<file path="src/rtl/sigmoid_arbiter.sv">
// Round-robin arbiter that time-shares one registered sigmoid LUT unit among
// NUM_REQ requesters, carrying each issue's requester ID alongside the unit latency.
module sigmoid_arbiter #(
  parameter int NUM_REQ = 4,
  parameter int IDW     = 2,
  parameter int SIG_LAT = 1
) (
  input  logic                  clk,
  input  logic                  rst_n,
  input  logic                  en,
  input  logic [NUM_REQ-1:0]    req_valid,
  input  logic [NUM_REQ*16-1:0] req_data,
  output logic [NUM_REQ-1:0]    req_ready,
  output logic [15:0]           sig_in,
  input  logic [15:0]           sig_out,
  output logic                  rsp_valid,
  output logic [IDW-1:0]        rsp_id,
  output logic [15:0]           rsp_data,
  output logic                  busy
);

  // One extra stage covers the sig_in register in front of the unit.
  localparam int DEPTH = SIG_LAT + 1;

  logic [IDW-1:0]            ptr_reg, ptr_next;
  logic                      grant_found;
  logic [IDW-1:0]            grant_id;
  logic [15:0]               sig_in_reg, sig_in_next;
  logic [DEPTH-1:0]          tag_valid_reg, tag_valid_next;
  logic [DEPTH-1:0][IDW-1:0] tag_id_reg, tag_id_next;
  logic                      rsp_valid_reg;
  logic [IDW-1:0]            rsp_id_reg;
  logic [15:0]               rsp_data_reg;

  function automatic logic [IDW-1:0] wrap_add(input logic [IDW-1:0] base, input int unsigned off);
    int unsigned sum;
    sum = 32'(base) + off;
    if (sum >= 32'(NUM_REQ)) sum = sum - 32'(NUM_REQ);
    return sum[IDW-1:0];
  endfunction

  always_comb begin
    grant_found = 1'b0;
    grant_id    = '0;
    for (int k = 0; k < NUM_REQ; k++) begin
      if (en && !grant_found && req_valid[wrap_add(ptr_reg, k)]) begin
        grant_found = 1'b1;
        grant_id    = wrap_add(ptr_reg, k);
      end
    end
  end

  for (genvar gi = 0; gi < NUM_REQ; gi++) begin : g_ready
    assign req_ready[gi] = grant_found && (grant_id == IDW'(gi));
  end

  assign ptr_next    = grant_found ? wrap_add(grant_id, 1) : ptr_reg;
  assign sig_in_next = grant_found ? req_data[16*grant_id +: 16] : sig_in_reg;

  // Tag pipe: a bubble (valid=0) enters whenever nothing is granted.
  assign tag_valid_next[0] = grant_found;
  assign tag_id_next[0]    = grant_id;
  for (genvar gi = 1; gi < DEPTH; gi++) begin : g_tag
    assign tag_valid_next[gi] = tag_valid_reg[gi-1];
    assign tag_id_next[gi]    = tag_id_reg[gi-1];
  end

  always_ff @(posedge clk or negedge rst_n) begin
    if (!rst_n) begin
      ptr_reg       <= '0;
      sig_in_reg    <= '0;
      tag_valid_reg <= '0;
      tag_id_reg    <= '0;
      rsp_valid_reg <= 1'b0;
      rsp_id_reg    <= '0;
      rsp_data_reg  <= '0;
    end else begin
      ptr_reg       <= ptr_next;
      sig_in_reg    <= sig_in_next;
      tag_valid_reg <= tag_valid_next;
      tag_id_reg    <= tag_id_next;
      rsp_valid_reg <= tag_valid_reg[DEPTH-1];
      if (tag_valid_reg[DEPTH-1]) begin
        rsp_id_reg   <= tag_id_reg[DEPTH-1];
        rsp_data_reg <= sig_out;
      end
    end
  end

  assign sig_in    = sig_in_reg;
  assign rsp_valid = rsp_valid_reg;
  assign rsp_id    = rsp_id_reg;
  assign rsp_data  = rsp_data_reg;
  assign busy      = |tag_valid_reg;

endmodule

</file>
<file path="config.mk">
export PLATFORM = asap7
export DESIGN_NAME = sigmoid_arbiter
export DESIGN_NICKNAME = d
export VERILOG_FILES = /design/src/rtl/sigmoid_arbiter.sv
export SDC_FILE = /design/constraint.sdc
export NUM_CORES = 1
export LEC_CHECK = 0
export ABC_AREA = 1
export ABC_CLOCK_PERIOD_IN_PS = 590
export BUFFER_PORTS_ARGS = -buffer_cell BUFx2_ASAP7_75t_R
export CORE_ASPECT_RATIO = 0.75
export CORE_MARGIN = 1.2
export CORE_UTILIZATION = 30
export CORNER = BC
export CTS_BUF_LIST = BUFx16f_ASAP7_75t_R
export CTS_CLUSTER_SIZE = 12
export DETAILED_ROUTE_END_ITERATION = 10
export PLACE_DENSITY = 0.55
export REMOVE_ABC_BUFFERS = 1
export SETUP_SLACK_MARGIN = 15.0
export SLEW_MARGIN = 20
export SYNTH_ARGS = -nofsm -noshare
export SYNTH_HDL_FRONTEND = slang
export SYNTH_SLANG_ARGS = --single-unit
</file>
<file path="constraint.sdc">
# times in ps, capacitances in fF
create_clock -name clk -period 590 [get_ports clk]
set_input_delay 177 -clock clk [delete_from_list [all_inputs] [get_ports clk]]
set_output_delay 177 -clock clk [all_outputs]
set_load 0.5 [all_outputs]
</file>
<file path="asap7_excerpts/config.mk">
# From asap7/config.mk (excerpt)
# The design's config.mk overrides what is set with ?=.
export DONT_USE_CELLS          = *x1p*_ASAP7* *xp*_ASAP7*
export DONT_USE_CELLS          += SDF* ICG*
export PLACE_DENSITY ?= 0.60
export MIN_ROUTING_LAYER       ?= M2
export MIN_CLK_ROUTING_LAYER   ?= M4
export MAX_ROUTING_LAYER       ?= M7
</file>
<file path="asap7_excerpts/tech.lef">
# From asap7/lef/asap7_tech_1x_201209.lef (excerpt)
LAYER M2
  TYPE ROUTING ;
  DIRECTION HORIZONTAL ;
  WIDTH 0.018 ;
  PITCH 0.045 0.036 ;
END M2
LAYER M3
  TYPE ROUTING ;
  DIRECTION VERTICAL ;
  PITCH 0.036 ;
  WIDTH 0.018 ;
END M3
LAYER M4
  TYPE ROUTING ;
  DIRECTION HORIZONTAL ;
  PITCH 0.048 ;
  WIDTH 0.024 ;
END M4
LAYER M5
  TYPE ROUTING ;
  DIRECTION VERTICAL ;
  PITCH 0.048 ;
  WIDTH 0.024 ;
END M5
LAYER M6
  TYPE ROUTING ;
  DIRECTION HORIZONTAL ;
  PITCH 0.064 ;
  WIDTH 0.032 ;
END M6
LAYER M7
  TYPE ROUTING ;
  DIRECTION VERTICAL ;
  PITCH 0.064 ;
  WIDTH 0.032 ;
  TYPE ROUTING ;
  DIRECTION VERTICAL ;
END M7
# From asap7/lef/asap7sc7p5t_28_R_1x_220121a.lef (excerpt)
SITE asap7sc7p5t
  CLASS CORE ;
  SIZE 0.054 BY 0.270 ;
END asap7sc7p5t
</file>
<file path="asap7_excerpts/setRC.tcl">
# From asap7/setRC.tcl (excerpt)
# kohm/um and fF/um, for estimates until the routed wires are extracted.
set_layer_rc -layer M2 -resistance 4.62311E-02 -capacitance 1.84542E-01
set_layer_rc -layer M3 -resistance 3.63251E-02 -capacitance 1.53955E-01
set_layer_rc -layer M4 -resistance 2.03083E-02 -capacitance 1.89434E-01
set_layer_rc -layer M5 -resistance 1.93005E-02 -capacitance 1.71593E-01
set_layer_rc -layer M6 -resistance 1.18619E-02 -capacitance 1.76146E-01
set_layer_rc -layer M7 -resistance 1.25311E-02 -capacitance 1.47030E-01
set_wire_rc -signal -resistance 3.23151E-02 -capacitance 1.73323E-01
set_wire_rc -clock -resistance 5.13971E-02 -capacitance 1.44549E-01
</file>
<file path="asap7_excerpts/cells.lib">
/* Parts of the Liberty data used for synthesis and timing (excerpt, values as in the source). It
   holds, for a selection of cell families, the type with the most instances after synthesis. It
   also covers part of the worst setup path after layout. Some of that path's arcs have their delay
   table, in full. Units and nominal conditions, the same in each file, are given once. Everything
   else is left out. */
/* asap7/lib/NLDM/asap7sc7p5t_INVBUF_RVT_FF_nldm_220122.lib.gz */
library (asap7sc7p5t_INVBUF_RVT_FF_nldm_211120) {
  delay_model : table_lookup;
  capacitive_load_unit (1,ff);
  leakage_power_unit : "1pW";
  time_unit : "1ps";
  voltage_unit : "1V";
  input_threshold_pct_fall : 50;
  input_threshold_pct_rise : 50;
  nom_temperature : 0;
  nom_voltage : 0.77;
  output_threshold_pct_fall : 50;
  output_threshold_pct_rise : 50;
  slew_lower_threshold_pct_fall : 10;
  slew_lower_threshold_pct_rise : 10;
  slew_upper_threshold_pct_fall : 90;
  slew_upper_threshold_pct_rise : 90;
  operating_conditions (PVT_0P77V_0C) {
    process : 1;
    temperature : 0;
    voltage : 0.77;
  }
  lu_table_template (delay_template_7x7_x1) {
    variable_1 : input_net_transition;
    variable_2 : total_output_net_capacitance;
  }
  cell (BUFx2_ASAP7_75t_R) {
    area : 0.0729;
    pin (Y) {
      direction : output;
      function : "A";
      timing () {
        related_pin : "A";
        timing_sense : positive_unate;
        timing_type : combinational;
        cell_rise (delay_template_7x7_x1) {
          index_1 ("5, 10, 20, 40, 80, 160, 320");
          index_2 ("1.44, 2.88, 5.76, 11.52, 23.04, 46.08, 92.16");
          values ( \
            "12.833, 15.1458, 19.2469, 27.0069, 42.2618, 72.6543, 133.354", \
            "14.375, 16.6819, 20.7855, 28.5441, 43.7948, 74.1835, 134.892", \
            "17.1077, 19.4002, 23.4934, 31.2509, 46.5124, 76.8973, 137.61", \
            "20.8177, 23.184, 27.2907, 35.1222, 50.3904, 80.7705, 141.482", \
            "25.6039, 28.1015, 32.3042, 40.0777, 55.4388, 85.8452, 146.558", \
            "31.6728, 34.398, 38.8072, 46.5747, 61.8341, 92.0182, 152.527", \
            "38.4882, 41.6179, 46.4592, 54.3858, 69.8277, 100.137, 160.306" \
          );
        }
      }
    }
    pin (A) {
      direction : input;
      capacitance : 0.577042;
    }
  }
  cell (INVx1_ASAP7_75t_R) {
    area : 0.04374;
    leakage_power () {
      value : 32.6162;
    }
    pin (Y) {
      direction : output;
      function : "!A";
      timing () {
        related_pin : "A";
        timing_sense : negative_unate;
        timing_type : combinational;
        cell_fall (delay_template_7x7_x1) {
          index_1 ("5, 10, 20, 40, 80, 160, 320");
          index_2 ("0.72, 1.44, 2.88, 5.76, 11.52, 23.04, 46.08");
          values ( \
            "4.69356, 6.37879, 9.72935, 16.3992, 29.7051, 56.2699, 109.458", \
            "5.91043, 7.93671, 11.3697, 17.9746, 31.2557, 57.8164, 110.967", \
            "7.4414, 10.1602, 14.3589, 21.2492, 34.4354, 61.0358, 114.182", \
            "9.35102, 13.0167, 18.6943, 27.2499, 40.9069, 67.4718, 120.526", \
            "11.6061, 16.525, 24.021, 35.6269, 53.035, 80.1167, 133.667", \
            "14.0438, 20.6049, 30.6629, 45.8437, 69.4384, 104.651, 159.314", \
            "15.9662, 24.7547, 38.2493, 58.9832, 90.5531, 137.12, 207.424" \
          );
        }
      }
    }
    pin (A) {
      direction : input;
      capacitance : 0.683716;
    }
  }
}
/* asap7/lib/NLDM/asap7sc7p5t_OA_RVT_FF_nldm_211120.lib.gz */
library (asap7sc7p5t_OA_RVT_FF_nldm_211120) {
  cell (OAI21x1_ASAP7_75t_R) {
    area : 0.11664;
    leakage_power () {
      value : 91.5746;
    }
    pin (Y) {
      direction : output;
      function : "(!A1 * !A2) + (!B)";
    }
    pin (A1) {
      direction : input;
      capacitance : 1.23921;
    }
    pin (A2) {
      direction : input;
      capacitance : 1.07892;
    }
    pin (B) {
      direction : input;
      capacitance : 1.37889;
    }
  }
}
/* asap7/lib/NLDM/asap7sc7p5t_SEQ_RVT_FF_nldm_220123.lib */
library (asap7sc7p5t_SEQ_RVT_FF_nldm_220123) {
  cell (DFFASRHQNx1_ASAP7_75t_R) {
    area : 0.37908;
    leakage_power () {
      value : 190.671;
    }
    pin (QN) {
      direction : output;
      function : "IQN";
    }
    pin (CLK) {
      direction : input;
      capacitance : 0.503152;
    }
    pin (D) {
      direction : input;
      capacitance : 0.623429;
    }
    pin (RESETN) {
      direction : input;
      capacitance : 0.802909;
    }
    pin (SETN) {
      direction : input;
      capacitance : 1.16446;
    }
    ff (IQN,IQNN) {
      clear : "!SETN";
      clocked_on : "CLK";
      next_state : "!D";
      preset : "!RESETN";
    }
  }
}
</file>
# == Word-level counts from Yosys, hierarchy flattened ==
# Cells that the tools add are included.
# word_totals
ff_bits,43
latchBits,0
ramBits,0
romBits,0
in_bits,87
out_inout_bits,40
wordCells,67
memories,0
# op_classes
add_sub_neg,9
mul,0
div,0
order_cmp,9
eq_ne,3
shift,1
mux,21
bitwise,0
n_reduce_logical,16
# op_table
operator,n
64-bit by 7-bit variable part select with 16-bit output,1
2-bit two-way mux,9
"3-bit >= comparator, second input constant",4
"2-bit by 3-bit less-than comparator with 1-bit output, second input constant",4
1-bit logical AND,11
"2-bit by 1-bit subtractor with 2-bit output, second input constant",5
1-bit binary-select mux with 2-bit select,4
1-bit two-way mux,8
"2-bit by 1-bit adder with 3-bit output, second input constant",2
"2-bit by 2-bit adder with 3-bit output, second input constant",2
"2-bit == test, second input constant",2
"2-bit by 3-bit >= comparator with 1-bit output, second input constant",1
1-bit zero test,3
"2-bit by 1-bit == test with 1-bit output, second input constant",1
2-bit zero test,1
2-bit OR reduction,1

# == Logic depth before layout (Yosys ltp) ==
# depth
depth_word,21
depth_mapped,15
mapped_depth_nobuf,13

# == Least setup slack after synthesis ==
# No wires, ideal clock.
# synth_path
kind,input port to output port
startpoint,in en
endpoint,out req_ready[0]
arrival_ps,345.4
required_time_ps,413.0
setup_slack_ps,67.6
stages,8
path_buffers,2
path_cell_list,BUFx2 > INVx1 > AOI21x1 > NOR3x2 > NAND3x2 > BUFx3 > AND3x1 > AND2x2
# synth_via
elab_chain_cells,16
word_cells_on_any_way,20
cone_classes,8 x mux; 12 x reduce/logical
# synth_rtl
element,line,rtl
from (decl),10,"input logic en,"
1-bit logical AND,46,"if (en && !grant_found && req_valid[wrap_add(ptr_reg, k)]) begin"
1-bit two-way mux,46,
1-bit zero test,46,
1-bit logical AND (2 in a row),46,
1-bit two-way mux,46,
1-bit zero test,46,
1-bit logical AND (2 in a row),46,
1-bit two-way mux,46,
1-bit zero test,46,
1-bit logical AND (2 in a row),46,
2-bit two-way mux,46,
2-bit zero test,54,assign req_ready[gi] = grant_found && (grant_id == IDW'(gi));
1-bit logical AND (*),54,
to (decl),13,"output logic [NUM_REQ-1:0] req_ready,"
# Mark *: on every way between the ends. The rest lies on a longest branch, timed or not.

# == Worst setup path after layout ==
# layout_path
startpoint,in req_valid[1]
endpoint,out req_ready[0]
# layout_via
elab_chain_cells,18
word_cells_on_any_way,28
cone_classes,16 x mux; 12 x reduce/logical
# layout_rtl
element,line,rtl
from (decl),11,"input logic [NUM_REQ-1:0] req_valid,"
1-bit binary-select mux with 2-bit select,46,
1-bit two-way mux (not written as such),46,
1-bit logical AND,46,
1-bit two-way mux,46,
1-bit zero test,46,
1-bit logical AND (2 in a row),46,
1-bit two-way mux,46,
1-bit zero test,46,
1-bit logical AND (2 in a row),46,
1-bit two-way mux,46,
1-bit zero test,46,
1-bit logical AND (2 in a row),46,
2-bit two-way mux,46,
2-bit zero test,54,
1-bit logical AND (*),54,
# Mark *: on every way between the ends. The rest lies on a longest branch, timed or not. The select of a mux whose other input is x is not followed.

# == Cells and area after synthesis, for the excerpt's cell types ==
# synth_cells_by_type
lib_cell,n,area_um2
OAI21x1,61,7.115
INVx1,47,2.056
DFFASRHQNx1,43,16.300
BUFx2,6,0.437
types not in the excerpt (24),211,24.524
total,368,50.432

# == Slew, load and delay along the final worst setup path ==
# Extracted parasitics: loads include the wires, and delays are computed at the effective capacitance, not at the whole load.
# layout_launch
kind,input port to output port
port_arrival_ps,177.0
# layout_arcs
lib_cell,pins,edges,input_wire_delay_ps,input_slew_ps,load_cap_fF,cell_delay_ps,t_out_ps
BUFx2,A to Y,rise to rise,0.0,0.1,1.85,12.0,189.0
INVx1,A to Y,rise to fall,0.1,8.8,3.58,12.4,201.5
NOR2x1,B to Y,fall to rise,0.3,20.2,3.49,17.9,219.8
OAI21x1,A2 to Y,rise to fall,0.2,28.7,1.44,11.1,231.1
AOI21x1,A1 to Y,fall to rise,0.2,22.4,5.25,22.7,253.9
NOR3x2,B to Y,rise to fall,0.3,38.8,4.60,21.4,275.6
NAND3x1,A to Y,fall to rise,0.5,24.0,2.27,17.3,293.4
NAND2x2,B to Y,rise to fall,0.2,24.2,18.62,27.3,320.9
INVx5,A to Y,fall to rise,0.6,50.0,2.68,10.9,332.3
AND2x2,B to Y,rise to rise,0.2,13.0,0.84,15.7,348.3
BUFx2,A to Y,rise to rise,0.1,6.6,1.16,12.8,361.2
# layout_path_end
arrival_ps,361.4
required_time_ps,413.0
setup_slack_ps,51.6

==> flow_summary.rst <==
.. list-table::
   :header-rows: 1

   * - Metric
     - Value
   * - Post-synthesis instance area
     - ~50 um^2
   * - DIE HEIGHT
     - 13.6 um
   * - Portion of the post-synthesis area used by sequential elements
     - 32.3%
   * - Share of the clock period used by the worst path
     - about nine tenths
   * - Class of the tightest hold or removal check
     - reg -> reg
   * - Maximum number of buffers from clock root to sink
     - 2
   * - Dpl ws
     - around 50 ps
   * - Setup fix buffers added after clock tree synthesis
     - 0
   * - Placer's final routability congestion estimate
     - 0.540
   * - Cell with the most instances on the worst path
     - BUFx2_ASAP7_75t_R
   * - WHS Path Cells
     - 1
   * - Per-cell routed wire length
     - approximately 1.9 um
   * - Placement row count
     - a little over 40
   * - Post_cts resized
     - 0
   * - Type of element capturing the critical path
     - output port
   * - First-pass GRT wire length
     - 1900 um
   * - Vias per cell
     - 6.04
   * - Number of DRC markers in iteration 0
     - 80
   * - Worst slew margin
     - 36.8%
   * - Number of buffers inserted during clock tree synthesis
     - 5
   * - Leak Pwr
     - ~32 nW
   * - Boundary pin count
     - around 130
   * - WL final
     - about 1200 um
   * - Number of nets still failing antenna checks after routing
     - 0
   * - Syn Inst Count
     - approximately 370
   * - Count of state elements after synthesis
     - 43
   * - Setup repair after global routing missed its margin
     - false
   * - Max Clk Rate
     - 1860 MHz
   * - Max cap viols
     - 0
   * - Initial Utilization
     - 30.6%
   * - Worst setup margin
     - 51.6 ps
   * - Outcome
     - completed
   * - Worst slew pin tran
     - just over 200 ps
   * - Number of cell instances on the worst register-to-register path
     - 12
   * - Final Net Count
     - 614
   * - # DRC
     - 0
   * - Number of synthesis warnings
     - 1
   * - Count of TritonRoute iterations in the first routing pass
     - 3
   * - Period minus WS final
     - around 540 ps
   * - Number of port buffers
     - between 100 and 150
   * - Most used cells in the layout excluding fill and tap cells
     - BUFx2_ASAP7_75t_R (126), OAI21x1_ASAP7_75t_R (61), INVx1_ASAP7_75t_R (48)
   * - Residual overflow from global routing
     - 0
   * - Pwr/cell area
     - 18800 nW/um^2
   * - Number of hold violations in the final report
     - 0
   * - CTS hold repair buffers
     - 0
   * - Crit path DAT
     - ~360 ps
   * - Final antenna diode count
     - 0
   * - GRT Util Overall
     - roughly 6.2%
   * - Synth-to-layout area growth
     - 25.9%
   * - Commonest non-fill, non-tap cell in the layout
     - BUFx2_ASAP7_75t_R
   * - CTS H-Tree Depth
     - 2
   * - Pins over their slew limit
     - 0
   * - Die area
     - 237 um^2
   * - Total number of clock tree sinks
     - 43
   * - Die Wd
     - 17.4 um
   * - Maximum number of pins on one net before global-route repair
     - between 40 and 50
   * - Kind of start point of the critical path
     - primary input
   * - Delay of the slowest cell on the worst path
     - roughly 27 ps
   * - Number of setup violations in the final report
     - 0
   * - Yosys top cell by area
     - DFFASRHQNx1_ASAP7_75t_R
   * - Critical Setup Path Class
     - in -> out
   * - Slowest cell on the critical path
     - NAND2x2_ASAP7_75t_R
   * - Worst Path Required
     - 413 ps
   * - Vias in the first global route
     - 3599
   * - Yosys top cell area share
     - roughly a third
   * - Share of the core filled with cells
     - slightly below 40%
   * - Setup Skew
     - 2.41 ps
   * - Clock tree from TritonCTS
     - done
   * - Post-layout total power
     - around 0.0012 W
   * - Average instance area after synthesis
     - approximately 0.14 um^2
   * - Top cells by area in the synthesized netlist
     - DFFASRHQNx1_ASAP7_75t_R (32%), OAI21x1_ASAP7_75t_R (14%), NAND3x1_ASAP7_75t_R (11%)
   * - Unique cell type count in the Yosys netlist
     - 28
   * - Peak supply drop
     - between 4000 and 5000 uV
   * - Clock tree root driver cell
     - BUFx16f_ASAP7_75t_R
   * - Peak fanout along the critical path
     - 12
   * - Core Footprint
     - 165 um^2
   * - Cell-by-cell trace of the critical path
     - BUFx2 -> INVx1 -> NOR2x1 -> OAI21x1 -> AOI21x1 -> NOR3x2 -> NAND3x1 -> NAND2x2 -> INVx5 -> AND2x2 -> BUFx2
   * - Clock latency on the worst-skew pair
     - 33 ps
   * - Half-perimeter wire length of the detailed placement result
     - 924 um
   * - Vias
     - around 3700
   * - Setup slack on the worst flop-to-flop path
     - ~270 ps
   * - Clock transition at the registers of the reported paths
     - 9 ps
   * - Ratio of cells with drive above 1 in the final layout
     - about a third
Yosys cell counts, drive strengths merged:
master / n
AND2: 3
AND3: 3
AO21: 19
AOI21: 40
BUF: 26
DFFASRHQN: 43
INV: 52
NAND2: 51
NAND3: 35
NOR2: 30
NOR3: 2
OA21: 1
OAI21: 61
TIEHI: 1
XNOR2: 1
area by class of cell:
class | count | area (um^2)
Clock buffer | 5 | 1.60
Sequential cell | 43 | 16.3
Tap cell | 82 | 2.39
Timing Repair Buffer | 136 | 10.1
Multi-Input combinational cell | 246 | 28.6
Fill cell | 817 | 101
Tie cell | 43 | 1.88
Clock inverter | 3 | 0.190
Inverter | 52 | 2.46
path summary, 6_finish.rpt:
check	start	end
worst max-delay path	req_valid[1]	req_ready[0]
worst min-delay path	tag_id_next[2]$_DFF_PN0_	tag_id_reg[2]$_DFF_PN0_
worst max register to register	ptr_reg[1]$_DFFE_PN0P_	sig_in[5]$_DFFE_PN0P_
worst min register to register	tag_id_next[2]$_DFF_PN0_	tag_id_reg[2]$_DFF_PN0_
max in group asynchronous	rst_n	sig_in[7]$_DFFE_PN0P_
min in group asynchronous	rst_n	rsp_data[9]$_DFFE_PN0P_
routing by layer:
layer  vias to the layer above  part of all wire, %  global-route usage [%]  wire length, um
M6                           0                    0                       0                0
M7                           -                    0                       0                0
M2                        1947                   42                    14.9              495
M1                        1458                    -                       -                -
M5                           0                  4.0                    1.61               47
M3                         233                   40                    10.6              476
M4                          46                   13                    3.65              159
metrics by stage:
stage	cell area, um^2	hold WS, ps	std cells	TNS, ps
2_1_floorplan	49.3	30.8	384	-244
3_3_place_gp	61.7	31.1	602	0
3_5_place_dp	61.7	31.3	602	0
4_1_cts	63.5	30.6	610	0
5_1_grt	63.5	31.7	610	0
6_report	63.5	30.4	610	0
critical path: cells and delay by family:
kind	cells	cell delay [ps]
simple gates	5	100
buf+inv	4	48
compound gates	2	34
where the power goes:
part / internal (W) / switching, W / total, W
clock: 0.0000790 / 0.0000457 / 0.000125
combinational: 0.000314 / 0.000533 / 0.000848
sequential: 0.000193 / 0.0000304 / 0.000223
total: 0.000586 / 0.000609 / 0.00120
logic make-up (layout without fill, tap and decap cells):
logic type                count (synthesis)  count (layout)  share of synthesized area [%]
and+or+nand+nor                         124             124                           29.6
AOI/OAI and AO/OA                       121             121                           26.9
buffers and inverters                    78             196                           10.8
DFF                                      43              43                           32.3
other                                     1              43                         0.0867
xor gates and xnor gates                  1               1                          0.318
(Power assumes the default switching activity.)
